`config.mk`:
```
export PLATFORM = asap7
export DESIGN_NAME = sdram_port_arbiter_flat
export DESIGN_NICKNAME = d
export VERILOG_FILES = /design/src/rtl/sdram_port_arbiter_if.sv /design/src/rtl/sdram_port_arbiter.sv /design/src/flat_wrapper.sv
export SDC_FILE = /design/constraint.sdc
export NUM_CORES = 1
export LEC_CHECK = 0
export BUFFER_PORTS_ARGS = -buffer_cell BUFx2_ASAP7_75t_R
export CORE_MARGIN = 2
export CORE_UTILIZATION = 40
export CORNER = BC
export DETAILED_ROUTE_END_ITERATION = 10
export PLACE_DENSITY = 0.72
export RECOVER_POWER = 25
export SLEW_MARGIN = 20
export SYNTH_ARGS = -nofsm -noshare
export SYNTH_HDL_FRONTEND = slang
export SYNTH_SLANG_ARGS = --single-unit
```
`constraint.sdc`:
```
# times in ps, capacitances in fF
create_clock -name Clk -period 170 [get_ports Clk]
set_input_delay 25.5 -clock Clk [delete_from_list [all_inputs] [get_ports Clk]]
set_output_delay 25.5 -clock Clk [all_outputs]
set_load 5 [all_outputs]
```
`src/rtl/sdram_port_arbiter_if.sv`:
```
// Host-side request/grant signals and SDRAM controller FIFO port signals
// shared by sdram_port_arbiter and its surroundings.
interface sdram_port_arbiter_if #(
    parameter int unsigned ADDR_W = 18,
    parameter int unsigned DATA_W = 16
);
    logic [1:0]        wr_req;
    logic [ADDR_W-1:0] wr_addr0;
    logic [ADDR_W-1:0] wr_addr1;
    logic [DATA_W-1:0] wr_data0;
    logic [DATA_W-1:0] wr_data1;
    logic [1:0]        wr_gnt;
    logic              wr_accept;
    logic [1:0]        wr_done;
    logic              rd_req;
    logic [ADDR_W-1:0] rd_addr;
    logic              rd_gnt;
    logic [DATA_W-1:0] rd_data;
    logic              rd_valid;
    logic              rd_done;
    logic              wr_fifo_ready;
    logic              rd_fifo_ready;
    logic              ctl_wr;
    logic              ctl_wr_load;
    logic [ADDR_W-1:0] ctl_wr_addr;
    logic [DATA_W-1:0] ctl_wr_data;
    logic              ctl_rd;
    logic              ctl_rd_load;
    logic [ADDR_W-1:0] ctl_rd_addr;
    logic [DATA_W-1:0] ctl_rd_data;

    modport slave (
        input  wr_req, wr_addr0, wr_addr1, wr_data0, wr_data1,
        input  rd_req, rd_addr, wr_fifo_ready, rd_fifo_ready, ctl_rd_data,
        output wr_gnt, wr_accept, wr_done, rd_gnt, rd_data, rd_valid, rd_done,
        output ctl_wr, ctl_wr_load, ctl_wr_addr, ctl_wr_data,
        output ctl_rd, ctl_rd_load, ctl_rd_addr
    );

    modport master (
        output wr_req, wr_addr0, wr_addr1, wr_data0, wr_data1,
        output rd_req, rd_addr, wr_fifo_ready, rd_fifo_ready, ctl_rd_data,
        input  wr_gnt, wr_accept, wr_done, rd_gnt, rd_data, rd_valid, rd_done,
        input  ctl_wr, ctl_wr_load, ctl_wr_addr, ctl_wr_data,
        input  ctl_rd, ctl_rd_load, ctl_rd_addr
    );
endinterface

```
`src/rtl/sdram_port_arbiter.sv`:
```
// Shares the SDRAM controller's host FIFO ports between two burst writers
// and one burst reader, granting one whole burst at a time.
module sdram_port_arbiter #(
    parameter int unsigned BURST_LEN   = 16,
    parameter int unsigned ADDR_W      = 18,
    parameter int unsigned DATA_W      = 16,
    parameter int unsigned LOAD_CYCLES = 2,
    parameter int unsigned RD_LAT      = 1
) (
    input  logic                Clk,
    input  logic                Reset_n,
    sdram_port_arbiter_if.slave bus
);
    localparam int unsigned CNT_W  = $clog2(BURST_LEN) + 1;
    localparam int unsigned PH_MAX = (LOAD_CYCLES > RD_LAT) ? LOAD_CYCLES : RD_LAT;
    localparam int unsigned PH_W   = $clog2(PH_MAX + 1);

    typedef enum logic [2:0] {IDLE, WLOAD, WBURST, RLOAD, RWAIT, RBURST, RDRAIN} state_t;

    state_t                        state;
    logic                          ptr;
    logic                          sel;
    logic [1:0]                    wr_gnt;
    logic [1:0]                    wr_done;
    logic [ADDR_W-1:0]             wr_addr_q;
    logic [ADDR_W-1:0]             rd_addr_q;
    logic                          wr_load;
    logic                          rd_load;
    logic                          rd_gnt;
    logic                          rd_strobe;
    logic                          rd_done;
    logic [CNT_W-1:0]              word_cnt;
    logic [PH_W-1:0]               phase_cnt;
    logic [RD_LAT-1:0]             vld_pipe;
    logic [RD_LAT-1:0][DATA_W-1:0] dat_pipe;
    logic                          wr_pick;
    logic                          wr_accept;
    logic                          last_word;
    logic                          load_last;
    logic                          drain_last;

    // Writer 1 wins when it is the only requester or the pointer favours it.
    assign wr_pick    = bus.wr_req[1] & (~bus.wr_req[0] | ptr);
    assign wr_accept  = (state == WBURST) & bus.wr_fifo_ready;
    assign last_word  = (word_cnt == CNT_W'(BURST_LEN - 1));
    assign load_last  = (phase_cnt == PH_W'(LOAD_CYCLES - 1));
    assign drain_last = (phase_cnt == PH_W'(RD_LAT - 1));

    assign bus.wr_gnt      = wr_gnt;
    assign bus.wr_accept   = wr_accept;
    assign bus.wr_done     = wr_done;
    assign bus.rd_gnt      = rd_gnt;
    assign bus.rd_valid    = vld_pipe[RD_LAT-1];
    assign bus.rd_data     = dat_pipe[RD_LAT-1];
    assign bus.rd_done     = rd_done;
    assign bus.ctl_wr      = wr_accept;
    assign bus.ctl_wr_load = wr_load;
    assign bus.ctl_wr_addr = wr_addr_q;
    assign bus.ctl_wr_data = wr_gnt[1] ? bus.wr_data1 : (wr_gnt[0] ? bus.wr_data0 : '0);
    assign bus.ctl_rd      = rd_strobe;
    assign bus.ctl_rd_load = rd_load;
    assign bus.ctl_rd_addr = rd_addr_q;

    always_ff @(posedge Clk or negedge Reset_n) begin
        if (!Reset_n) begin
            state     <= IDLE;
            ptr       <= 1'b0;
            sel       <= 1'b0;
            wr_gnt    <= '0;
            wr_done   <= '0;
            wr_addr_q <= '0;
            rd_addr_q <= '0;
            wr_load   <= 1'b0;
            rd_load   <= 1'b0;
            rd_gnt    <= 1'b0;
            rd_strobe <= 1'b0;
            rd_done   <= 1'b0;
            word_cnt  <= '0;
            phase_cnt <= '0;
            vld_pipe  <= '0;
            dat_pipe  <= '0;
        end else begin
            wr_done     <= '0;
            rd_done     <= 1'b0;
            vld_pipe[0] <= rd_strobe;
            dat_pipe[0] <= bus.ctl_rd_data;
            for (int unsigned i = 1; i < RD_LAT; i++) begin
                vld_pipe[i] <= vld_pipe[i-1];
                dat_pipe[i] <= dat_pipe[i-1];
            end

            unique case (state)
                IDLE: begin
                    phase_cnt <= '0;
                    word_cnt  <= '0;
                    if (bus.rd_req) begin
                        rd_addr_q <= bus.rd_addr;
                        rd_load   <= 1'b1;
                        rd_gnt    <= 1'b1;
                        state     <= RLOAD;
                    end else if (|bus.wr_req) begin
                        sel       <= wr_pick;
                        wr_gnt    <= wr_pick ? 2'b10 : 2'b01;
                        wr_addr_q <= wr_pick ? bus.wr_addr1 : bus.wr_addr0;
                        wr_load   <= 1'b1;
                        state     <= WLOAD;
                    end
                end
                WLOAD: begin
                    if (load_last) begin
                        wr_load <= 1'b0;
                        state   <= WBURST;
                    end else begin
                        phase_cnt <= phase_cnt + 1'b1;
                    end
                end
                WBURST: begin
                    if (wr_accept) begin
                        if (last_word) begin
                            wr_done <= wr_gnt;
                            wr_gnt  <= '0;
                            ptr     <= ~sel;
                            state   <= IDLE;
                        end else begin
                            word_cnt <= word_cnt + 1'b1;
                        end
                    end
                end
                RLOAD: begin
                    if (load_last) begin
                        rd_load <= 1'b0;
                        state   <= RWAIT;
                    end else begin
                        phase_cnt <= phase_cnt + 1'b1;
                    end
                end
                RWAIT: begin
                    if (bus.rd_fifo_ready) begin
                        rd_strobe <= 1'b1;
                        word_cnt  <= '0;
                        state     <= RBURST;
                    end
                end
                RBURST: begin
                    if (last_word) begin
                        rd_strobe <= 1'b0;
                        phase_cnt <= '0;
                        state     <= RDRAIN;
                    end else begin
                        word_cnt <= word_cnt + 1'b1;
                    end
                end
                RDRAIN: begin
                    // Last strobe is still in the read pipeline; finish once it lands.
                    if (drain_last) begin
                        rd_done <= 1'b1;
                        rd_gnt  <= 1'b0;
                        state   <= IDLE;
                    end else begin
                        phase_cnt <= phase_cnt + 1'b1;
                    end
                end
                default: state <= IDLE;
            endcase
        end
    end
endmodule

```
`src/flat_wrapper.sv`:
```
// flat-port wrapper written by rule: the top's interface ports become plain ports
module sdram_port_arbiter_flat 
#(
    parameter int unsigned BURST_LEN   = 16,
    parameter int unsigned ADDR_W      = 18,
    parameter int unsigned DATA_W      = 16,
    parameter int unsigned LOAD_CYCLES = 2,
    parameter int unsigned RD_LAT      = 1
)
  (Clk, Reset_n, bus_wr_req, bus_wr_addr0, bus_wr_addr1, bus_wr_data0, bus_wr_data1, bus_rd_req, bus_rd_addr, bus_wr_fifo_ready, bus_rd_fifo_ready, bus_ctl_rd_data, bus_wr_gnt, bus_wr_accept, bus_wr_done, bus_rd_gnt, bus_rd_data, bus_rd_valid, bus_rd_done, bus_ctl_wr, bus_ctl_wr_load, bus_ctl_wr_addr, bus_ctl_wr_data, bus_ctl_rd, bus_ctl_rd_load, bus_ctl_rd_addr);
  sdram_port_arbiter_if #(.ADDR_W(ADDR_W), .DATA_W(DATA_W)) bus_i ();
  input  logic Clk;
  input  logic Reset_n;
  input wire logic [$bits(bus_i.wr_req)-1:0] bus_wr_req;
  input wire logic [$bits(bus_i.wr_addr0)-1:0] bus_wr_addr0;
  input wire logic [$bits(bus_i.wr_addr1)-1:0] bus_wr_addr1;
  input wire logic [$bits(bus_i.wr_data0)-1:0] bus_wr_data0;
  input wire logic [$bits(bus_i.wr_data1)-1:0] bus_wr_data1;
  input wire logic [$bits(bus_i.rd_req)-1:0] bus_rd_req;
  input wire logic [$bits(bus_i.rd_addr)-1:0] bus_rd_addr;
  input wire logic [$bits(bus_i.wr_fifo_ready)-1:0] bus_wr_fifo_ready;
  input wire logic [$bits(bus_i.rd_fifo_ready)-1:0] bus_rd_fifo_ready;
  input wire logic [$bits(bus_i.ctl_rd_data)-1:0] bus_ctl_rd_data;
  output wire logic [$bits(bus_i.wr_gnt)-1:0] bus_wr_gnt;
  output wire logic [$bits(bus_i.wr_accept)-1:0] bus_wr_accept;
  output wire logic [$bits(bus_i.wr_done)-1:0] bus_wr_done;
  output wire logic [$bits(bus_i.rd_gnt)-1:0] bus_rd_gnt;
  output wire logic [$bits(bus_i.rd_data)-1:0] bus_rd_data;
  output wire logic [$bits(bus_i.rd_valid)-1:0] bus_rd_valid;
  output wire logic [$bits(bus_i.rd_done)-1:0] bus_rd_done;
  output wire logic [$bits(bus_i.ctl_wr)-1:0] bus_ctl_wr;
  output wire logic [$bits(bus_i.ctl_wr_load)-1:0] bus_ctl_wr_load;
  output wire logic [$bits(bus_i.ctl_wr_addr)-1:0] bus_ctl_wr_addr;
  output wire logic [$bits(bus_i.ctl_wr_data)-1:0] bus_ctl_wr_data;
  output wire logic [$bits(bus_i.ctl_rd)-1:0] bus_ctl_rd;
  output wire logic [$bits(bus_i.ctl_rd_load)-1:0] bus_ctl_rd_load;
  output wire logic [$bits(bus_i.ctl_rd_addr)-1:0] bus_ctl_rd_addr;
  assign bus_i.wr_req = bus_wr_req;
  assign bus_i.wr_addr0 = bus_wr_addr0;
  assign bus_i.wr_addr1 = bus_wr_addr1;
  assign bus_i.wr_data0 = bus_wr_data0;
  assign bus_i.wr_data1 = bus_wr_data1;
  assign bus_i.rd_req = bus_rd_req;
  assign bus_i.rd_addr = bus_rd_addr;
  assign bus_i.wr_fifo_ready = bus_wr_fifo_ready;
  assign bus_i.rd_fifo_ready = bus_rd_fifo_ready;
  assign bus_i.ctl_rd_data = bus_ctl_rd_data;
  assign bus_wr_gnt = bus_i.wr_gnt;
  assign bus_wr_accept = bus_i.wr_accept;
  assign bus_wr_done = bus_i.wr_done;
  assign bus_rd_gnt = bus_i.rd_gnt;
  assign bus_rd_data = bus_i.rd_data;
  assign bus_rd_valid = bus_i.rd_valid;
  assign bus_rd_done = bus_i.rd_done;
  assign bus_ctl_wr = bus_i.ctl_wr;
  assign bus_ctl_wr_load = bus_i.ctl_wr_load;
  assign bus_ctl_wr_addr = bus_i.ctl_wr_addr;
  assign bus_ctl_wr_data = bus_i.ctl_wr_data;
  assign bus_ctl_rd = bus_i.ctl_rd;
  assign bus_ctl_rd_load = bus_i.ctl_rd_load;
  assign bus_ctl_rd_addr = bus_i.ctl_rd_addr;
  sdram_port_arbiter #(.BURST_LEN(BURST_LEN), .ADDR_W(ADDR_W), .DATA_W(DATA_W), .LOAD_CYCLES(LOAD_CYCLES), .RD_LAT(RD_LAT)) u_core (.Clk(Clk), .Reset_n(Reset_n), .bus(bus_i));
endmodule
```
==> results of run 1 <==
metrics by stage:
step	total power, mW	utilization (%)	instance area [um^2]	hold WS (ps)
after global placement	3.37	57.2	77.8	26.6
final	4.32	66.0	89.9	3.72
after CTS	4.23	65.1	88.6	0.108
after global routing	4.45	66.0	89.9	1.62
after detailed placement	3.39	57.2	77.8	26.7
after floorplan	2.74	-	59.3	8.60
flip-flops by register name (all words and copies together), names as in the netlist:
name and cells:
u_core.bus.ctl_rd 1, u_core.bus.ctl_rd_addr 18, u_core.bus.ctl_rd_load 1, u_core.bus.ctl_wr_addr 18, u_core.bus.ctl_wr_load 1, u_core.bus.rd_data 16
u_core.bus.rd_done 1, u_core.bus.rd_gnt 1, u_core.bus.rd_valid 1, u_core.bus.wr_done 2, u_core.bus.wr_gnt 2, u_core.phase_cnt 2
u_core.ptr 1, u_core.sel 1, u_core.state 3, u_core.word_cnt 5
logic make-up (layout without fill, tap and decap cells):
logic type             Yosys count  after routing  synth area share [%]
and+or+nand+nor                119            119                  19.3
AOI/OAI and AO/OA              114            114                  20.5
buffers and inverters          104            418                  9.83
DFF                             74             74                  50.3
other                            1             74                0.0785
path summary, 6_finish.rpt:
check	startpoint	endpoint	slack, ps	depth (start not counted)
worst min-delay path	bus_wr_addr0[5]	u_core.bus.ctl_wr_addr[5]	4	3
worst max register to register	u_core.state[1]	u_core.bus.ctl_wr_addr[9]	-19	6
worst max-delay path	u_core.bus.wr_gnt[1]	bus_ctl_wr_data[2]	-31	4
min in group asynchronous	Reset_n	u_core.bus.ctl_rd_addr[0]	8	3
worst min register to register	u_core.bus.ctl_wr_load	u_core.bus.ctl_wr_load	38	1
max in group asynchronous	Reset_n	u_core.bus.ctl_rd_addr[1]	107	4
synth_stat cells, drive strengths merged, types with 2 or more instances:
cell type  instances
NAND2             24
AO21              64
AOI21              5
OAI21              5
OR2                4
AND5               3
AOI22              2
OR3                6
OA21              28
DFFASRHQN         74
BUF               26
AND2              27
AND4               3
NOR2               5
AND3              43
INV               78
OA211              5
OR4                2
metal layers:
layer  vias to the layer above  part of all wire [%]
M1                        2024                     -
M3                         426                    49
M5                           0                    13
M7                           -                     0
M4                         168                   9.2
M6                           0                     0
M2                        2808                    29
layout make-up:
cell class,instances,area (um^2)
clock buffers,13,1.79
clock inverters,3,0.510
fillers,694,46.2
inverters,78,3.50
multi-input cells,233,23.9
flip-flops and latches,74,28.1
well taps,86,2.51
tie cells,74,3.24
repair buffers,324,26.4
worst reg2reg max path, stage delays in order, from the launching register on:
cell and delay [ps]:
DFFASRHQNx1 47, INVx2 9, BUFx3 15, OR5x2 47
BUFx6f 27, NAND2x1 13, OA21x2 16
timing repair:
| action | CTS | global route |
|---|---|---|
| pin swaps | 31 | 10 |
| hold buffers | 66 | 3 |
| setup buffers | 16 | 2 |
| endpoints found under the setup margin | 60 | 70 |
| endpoints found under the hold margin | 52 | 3 |
| gates resized for setup | 61 | 19 |
| gates cloned | 6 | 1 |
report_power, final:
part | switching (mW) | internal (mW)
Combinational | 1.37 | 1.32
Clock | 0.255 | 0.285
Sequential | 0.160 | 0.935
==> results.yml, run 1 <==
sta:
  finalHoldViolCount: 0
  rsz0062_at_grt: "yes"
  setup_tns_ps: -997
  skew_ps: 3.47
  setup_slack_ps: -31.0
  relSlewSlack_pct: 77.4
  setup_viol: 66
  max_freq_mhz: 4970
  final.period_utilization_pct: 118
  final_max_slew_viol_count: 0
  fin_crit_ps: 201
  worstMarginPinSlew_ps: 72.4
yosys:
  yosysTopAreaCell: "DFFASRHQNx1"
  synth_cells: 412
  syn_area_um2: 55.8
  seq_area_frac_synth_pct: 50.3
  ys_types: 32
  async_reset_ff_share_pct: 100
  yosys_warnings: 1
  ys_dominant_reg_cell: "DFFASRHQNx1"
  yosysTopAreaCellShare_pct: 50.3
  ys_ff_latch: 74
  avgSynthCellArea_um2: 0.135
  synthTopCellsByArea: "DFFASRHQNx1 (50%), AO21x1 (9.9%), AND3x1 (6.7%), INVx1 (6.0%), OA21x2 (5.1%)"
finish:
  nNetsFinal: 903
  fin_cells: 885
  layout-drive-gt1-share_pct: 54.6
  layout_common_cells: "BUFx2 (241), INVx1 (74), DFFASRHQNx1 (74), TIEHIx1 (74), AO21x1 (61)"
  insertedDiodeCount: 0
  final_common_cell: "BUFx2"
  area_growth_pct: 61.2
detailed_routing:
  vias_per_cell: 6.13
  m4WireLength_um: 165
  postRouteAntennaNets: 0
  wire_per_inst_um: 2.03
  drcViolationCount: 0
  m2Wirelength_um: 515
  drt_first_pass_iters: 4
  wirelength_mm: 1.80
  vias: 5426
  drtIter0Drc: 184
  wl_m3_um: 883
floorplanning:
  dieHeight_um: 15.8
  rows: 43
  io_pins: 189
  dieWidth_um: 15.8
  core_area_um2: 136
  initial_core_util_pct: 41.0
  die_area_um2: 250
outcome:
  status: "complete, but fails checks"
  violations: "negative setup slack"
cts:
  cts_made_buffers: 9
  cts.clk_slew.worst_paths_ps: 19
  clk_latency_ps: 48
  cts_tree: "built"
  clockBufferDepth: 2
  h-tree-depth: 3
  cts_root_buffer: "BUFx4"
  clock_sinks: 74
global_route:
  grt_usage_pct: 8.62
  grt_pass1_wl_mm: 2.74
  gr-usage-m2_pct: 15.7
  gr-usage-m3_pct: 17.6
  grt_max_degree: 31
  grtUsagem4_pct: 2.36
  top_usage_layer: "M3"
  grt_pass1_vias: 5237
  grt-ovfl-total: 0
critical_path:
  crit_type: "register to output port"
  cpPeakStageDelay_ps: 53
  endpoint_kind: "output port"
  required_ps: 145
  startpoint_type: "register"
  path_buf_inv: 2
  critPathTopFamily: "flip-flops"
  cp_cell_sequence: "BUFx6f -> AND3x1 -> AO21x1 -> BUFx3"
  crit_fanout: 16
  crit_arrival_ps: 176
  slowest_stage: "DFFASRHQNx1"
min_path:
  min_path_type: "input pin to register"
place:
  portBuffers: 188
  dpl_worst_slack_ps: -3.52
  placed_cells: 776
  dpl.hpwl_mm: 1.30
  routabilityCongestion: 0.557
power:
  p_per_area_nw_per_um2: 48000
  power.leakage_nw: 49.8
  ir_worst_vdd_mv: 19.2
job:
  maxCapViolCount: 0
(Power assumes the default switching activity.)
==> inputs of run 2 (changes only) <==
--- a/config.mk
+++ b/config.mk
@@ -10,7 +10,7 @@
 export CORE_UTILIZATION = 40
 export CORNER = BC
 export DETAILED_ROUTE_END_ITERATION = 10
-export PLACE_DENSITY = 0.72
+export PLACE_DENSITY_LB_ADDON = 0.15
 export RECOVER_POWER = 25
 export SLEW_MARGIN = 20
 export SYNTH_ARGS = -nofsm -noshare
==> run 2 against run 1 <==
Compared with the run above:
- the flow still finishes with violations (negative setup slack)
- global-route usage is 0.56 points lower
- critical path depth is 1 higher
- wire length is 4.4% lower
- maximum frequency is 1.8% higher
- clock skew is 0.70 ps lower
- first-iteration DRC count is 48% lower
- via count is 2.6% lower
- critical path type unchanged
- largest cell class unchanged
- final cell count is 0.11% higher
==> results.yml, run 2 (synthesized netlist as in run 1, its figures left out) <==
outcome:
  status: "complete, but fails checks"
  violations: "negative setup slack"
power:
  power.leakage_nw: 50.3
  swShare_pct: 41.9
  intPower_mw: 2.49
  seq_power_share_pct: 25.5
  pwr-share-clk_pct: 10.6
  switchingPower_mw: 1.79
  ir_worst_vdd_mv: 17.9
  combPwrFrac_pct: 63.9
  p_per_area_nw_per_um2: 47500
finish:
  postLayoutCoreUtil_pct: 66.2
  multi_input_area_um2: 23.9
  insertedDiodeCount: 0
  area_growth_pct: 61.5
  layout-drive-gt1-share_pct: 55.0
  nNetsFinal: 904
  fillers: 684
  layout_common_cells: "BUFx2 (239), DFFASRHQNx1 (74), TIEHIx1 (74)"
  final_common_cell: "BUFx2"
  seq_area_um2: 28.1
sta:
  rsz0062_at_grt: "yes"
  skew_ps: 2.77
  final_max_slew_viol_count: 0
  finalHoldViolCount: 0
  worstMarginPinSlew_ps: 88.0
  relSlewSlack_pct: 72.5
  fin_crit_ps: 197
  final.period_utilization_pct: 116
  setup_slack_ps: -27.5
  setup_viol: 66
  max_freq_mhz: 5060
detailed_routing:
  wire_per_inst_um: 1.94
  vias_per_cell: 5.97
  drtIter0Drc: 95
  vias: 5285
  wirelength_mm: 1.72
  drcViolationCount: 0
  drt_first_pass_iters: 4
  postRouteAntennaNets: 0
global_route:
  top_usage_layer: "M3"
  grt_usage_pct: 8.07
  grt-ovfl-total: 0
  grt_max_degree: 24
  gr-usage-m3_pct: 16.3
  grt_pass1_wl_mm: 2.56
  grtUsagem4_pct: 3.41
  grt_pass1_vias: 5021
  gr-usage-m2_pct: 15.0
cts:
  cts.clk_slew.worst_paths_ps: 20
  cts_tree: "built"
  clock_sinks: 74
  cts_root_buffer: "BUFx4"
  cts_made_buffers: 9
  clockBufferDepth: 2
  clk_latency_ps: 48
  h-tree-depth: 3
critical_path:
  endpoint_kind: "output port"
  crit_arrival_ps: 172
  required_ps: 145
  crit_fanout: 9
  startpoint_type: "register"
  crit_type: "register to output port"
job:
  maxCapViolCount: 0
place:
  portBuffers: 188
  routabilityCongestion: 0.562
  dpl_worst_slack_ps: -8.54
  dpl.hpwl_mm: 1.26
floorplanning:
  initial_core_util_pct: 41.0
  core_area_um2: 136
  die_area_um2: 250
  io_pins: 189
  rows: 43
  dieWidth_um: 15.8
  dieHeight_um: 15.8
min_path:
  min_path_type: "input pin to register"
==> run 2: changes by cell type in the layout (fill, tap and decap cells not counted), moves of 2 or more <==
cell	before	now
AND2x4	3	6
BUFx3	55	51
BUFx2	241	239
BUFx6f	26	32
BUFx12	3	1
INVx3	0	3
AND2x2	24	21
==> run 2: path summary, 6_finish.rpt <==
| path | start | end | slack, ps | cells past startpoint |
|---|---|---|---|---|
| worst max-delay path | u_core.bus.wr_gnt[0] | bus_ctl_wr_data[1] | -27 | 5 |
| worst min-delay path | bus_wr_addr0[9] | u_core.bus.ctl_wr_addr[9] | 2 | 3 |
| worst max register to register | u_core.state[2] | u_core.state[0] | -19 | 7 |
| worst min register to register | u_core.bus.ctl_wr_load | u_core.bus.ctl_wr_load | 38 | 1 |
| max in group asynchronous | Reset_n | u_core.bus.rd_data[6] | 107 | 4 |
| min in group asynchronous | Reset_n | u_core.bus.ctl_wr_addr[0] | 9 | 3 |
==> run 2: timing repair <==
| action | in CTS | in global routing |
|---|---|---|
| pin swaps | 29 | 10 |
| cloned | 6 | 1 |
| gates resized for setup | 73 | 28 |
| endpoints found under the setup margin | 66 | 71 |
| setup buffers | 16 | 4 |
| hold buffers | 69 | 1 |
| endpoints found under the hold margin | 56 | 1 |
==> run 2: power groups by stage <==
stage | Clock, mW | Sequential (mW) | Combinational, mW
final | 0.453 | 1.09 | 2.73
after floorplan | 0 | 1.08 | 1.66
after global placement | 0 | 1.09 | 2.26
after CTS | 0.459 | 1.07 | 2.62
after detailed placement | 0 | 1.09 | 2.27
after global routing | 0.476 | 1.11 | 2.83
==> run 2: layout make-up <==
class / instances / area share, %
Clock buffer: 10 / 1.28
Multi-Input combinational cell: 233 / 26.5
Inverter: 78 / 3.92
Sequential cell: 74 / 31.2
Tie cell: 74 / 3.60
Timing Repair Buffer: 325 / 29.9
Clock inverter: 6 / 0.842
Tap cell: 86 / 2.79
==> run 2: critical path: stages (launching register included) <==
cell and delay, ps:
DFFASRHQNx1 47, INVx2 12, BUFx6f 16, AND3x1 18, AO21x1 12, BUFx3 17
==> run 2: metrics by stage <==
stage | cells | hold WS [ps] | area [um^2] | power, mW | setup TNS (ps)
after global routing | 886 | 0.191 | 90.0 | 4.41 | -1360
after detailed placement | 773 | 26.6 | 77.3 | 3.36 | -203
final | 886 | 1.67 | 90.0 | 4.28 | -1026
after CTS | 880 | 1.23 | 88.3 | 4.15 | -1006
after global placement | 773 | 26.6 | 77.3 | 3.34 | -121
after floorplan | 485 | 8.60 | 59.3 | 2.74 | -35.6
==> run 2: metal layers <==
metal,up-vias,wire (um)
M7,-,0
M6,0,0
M5,6,199
M4,158,187
M3,419,814
M2,2676,517
M1,2026,-
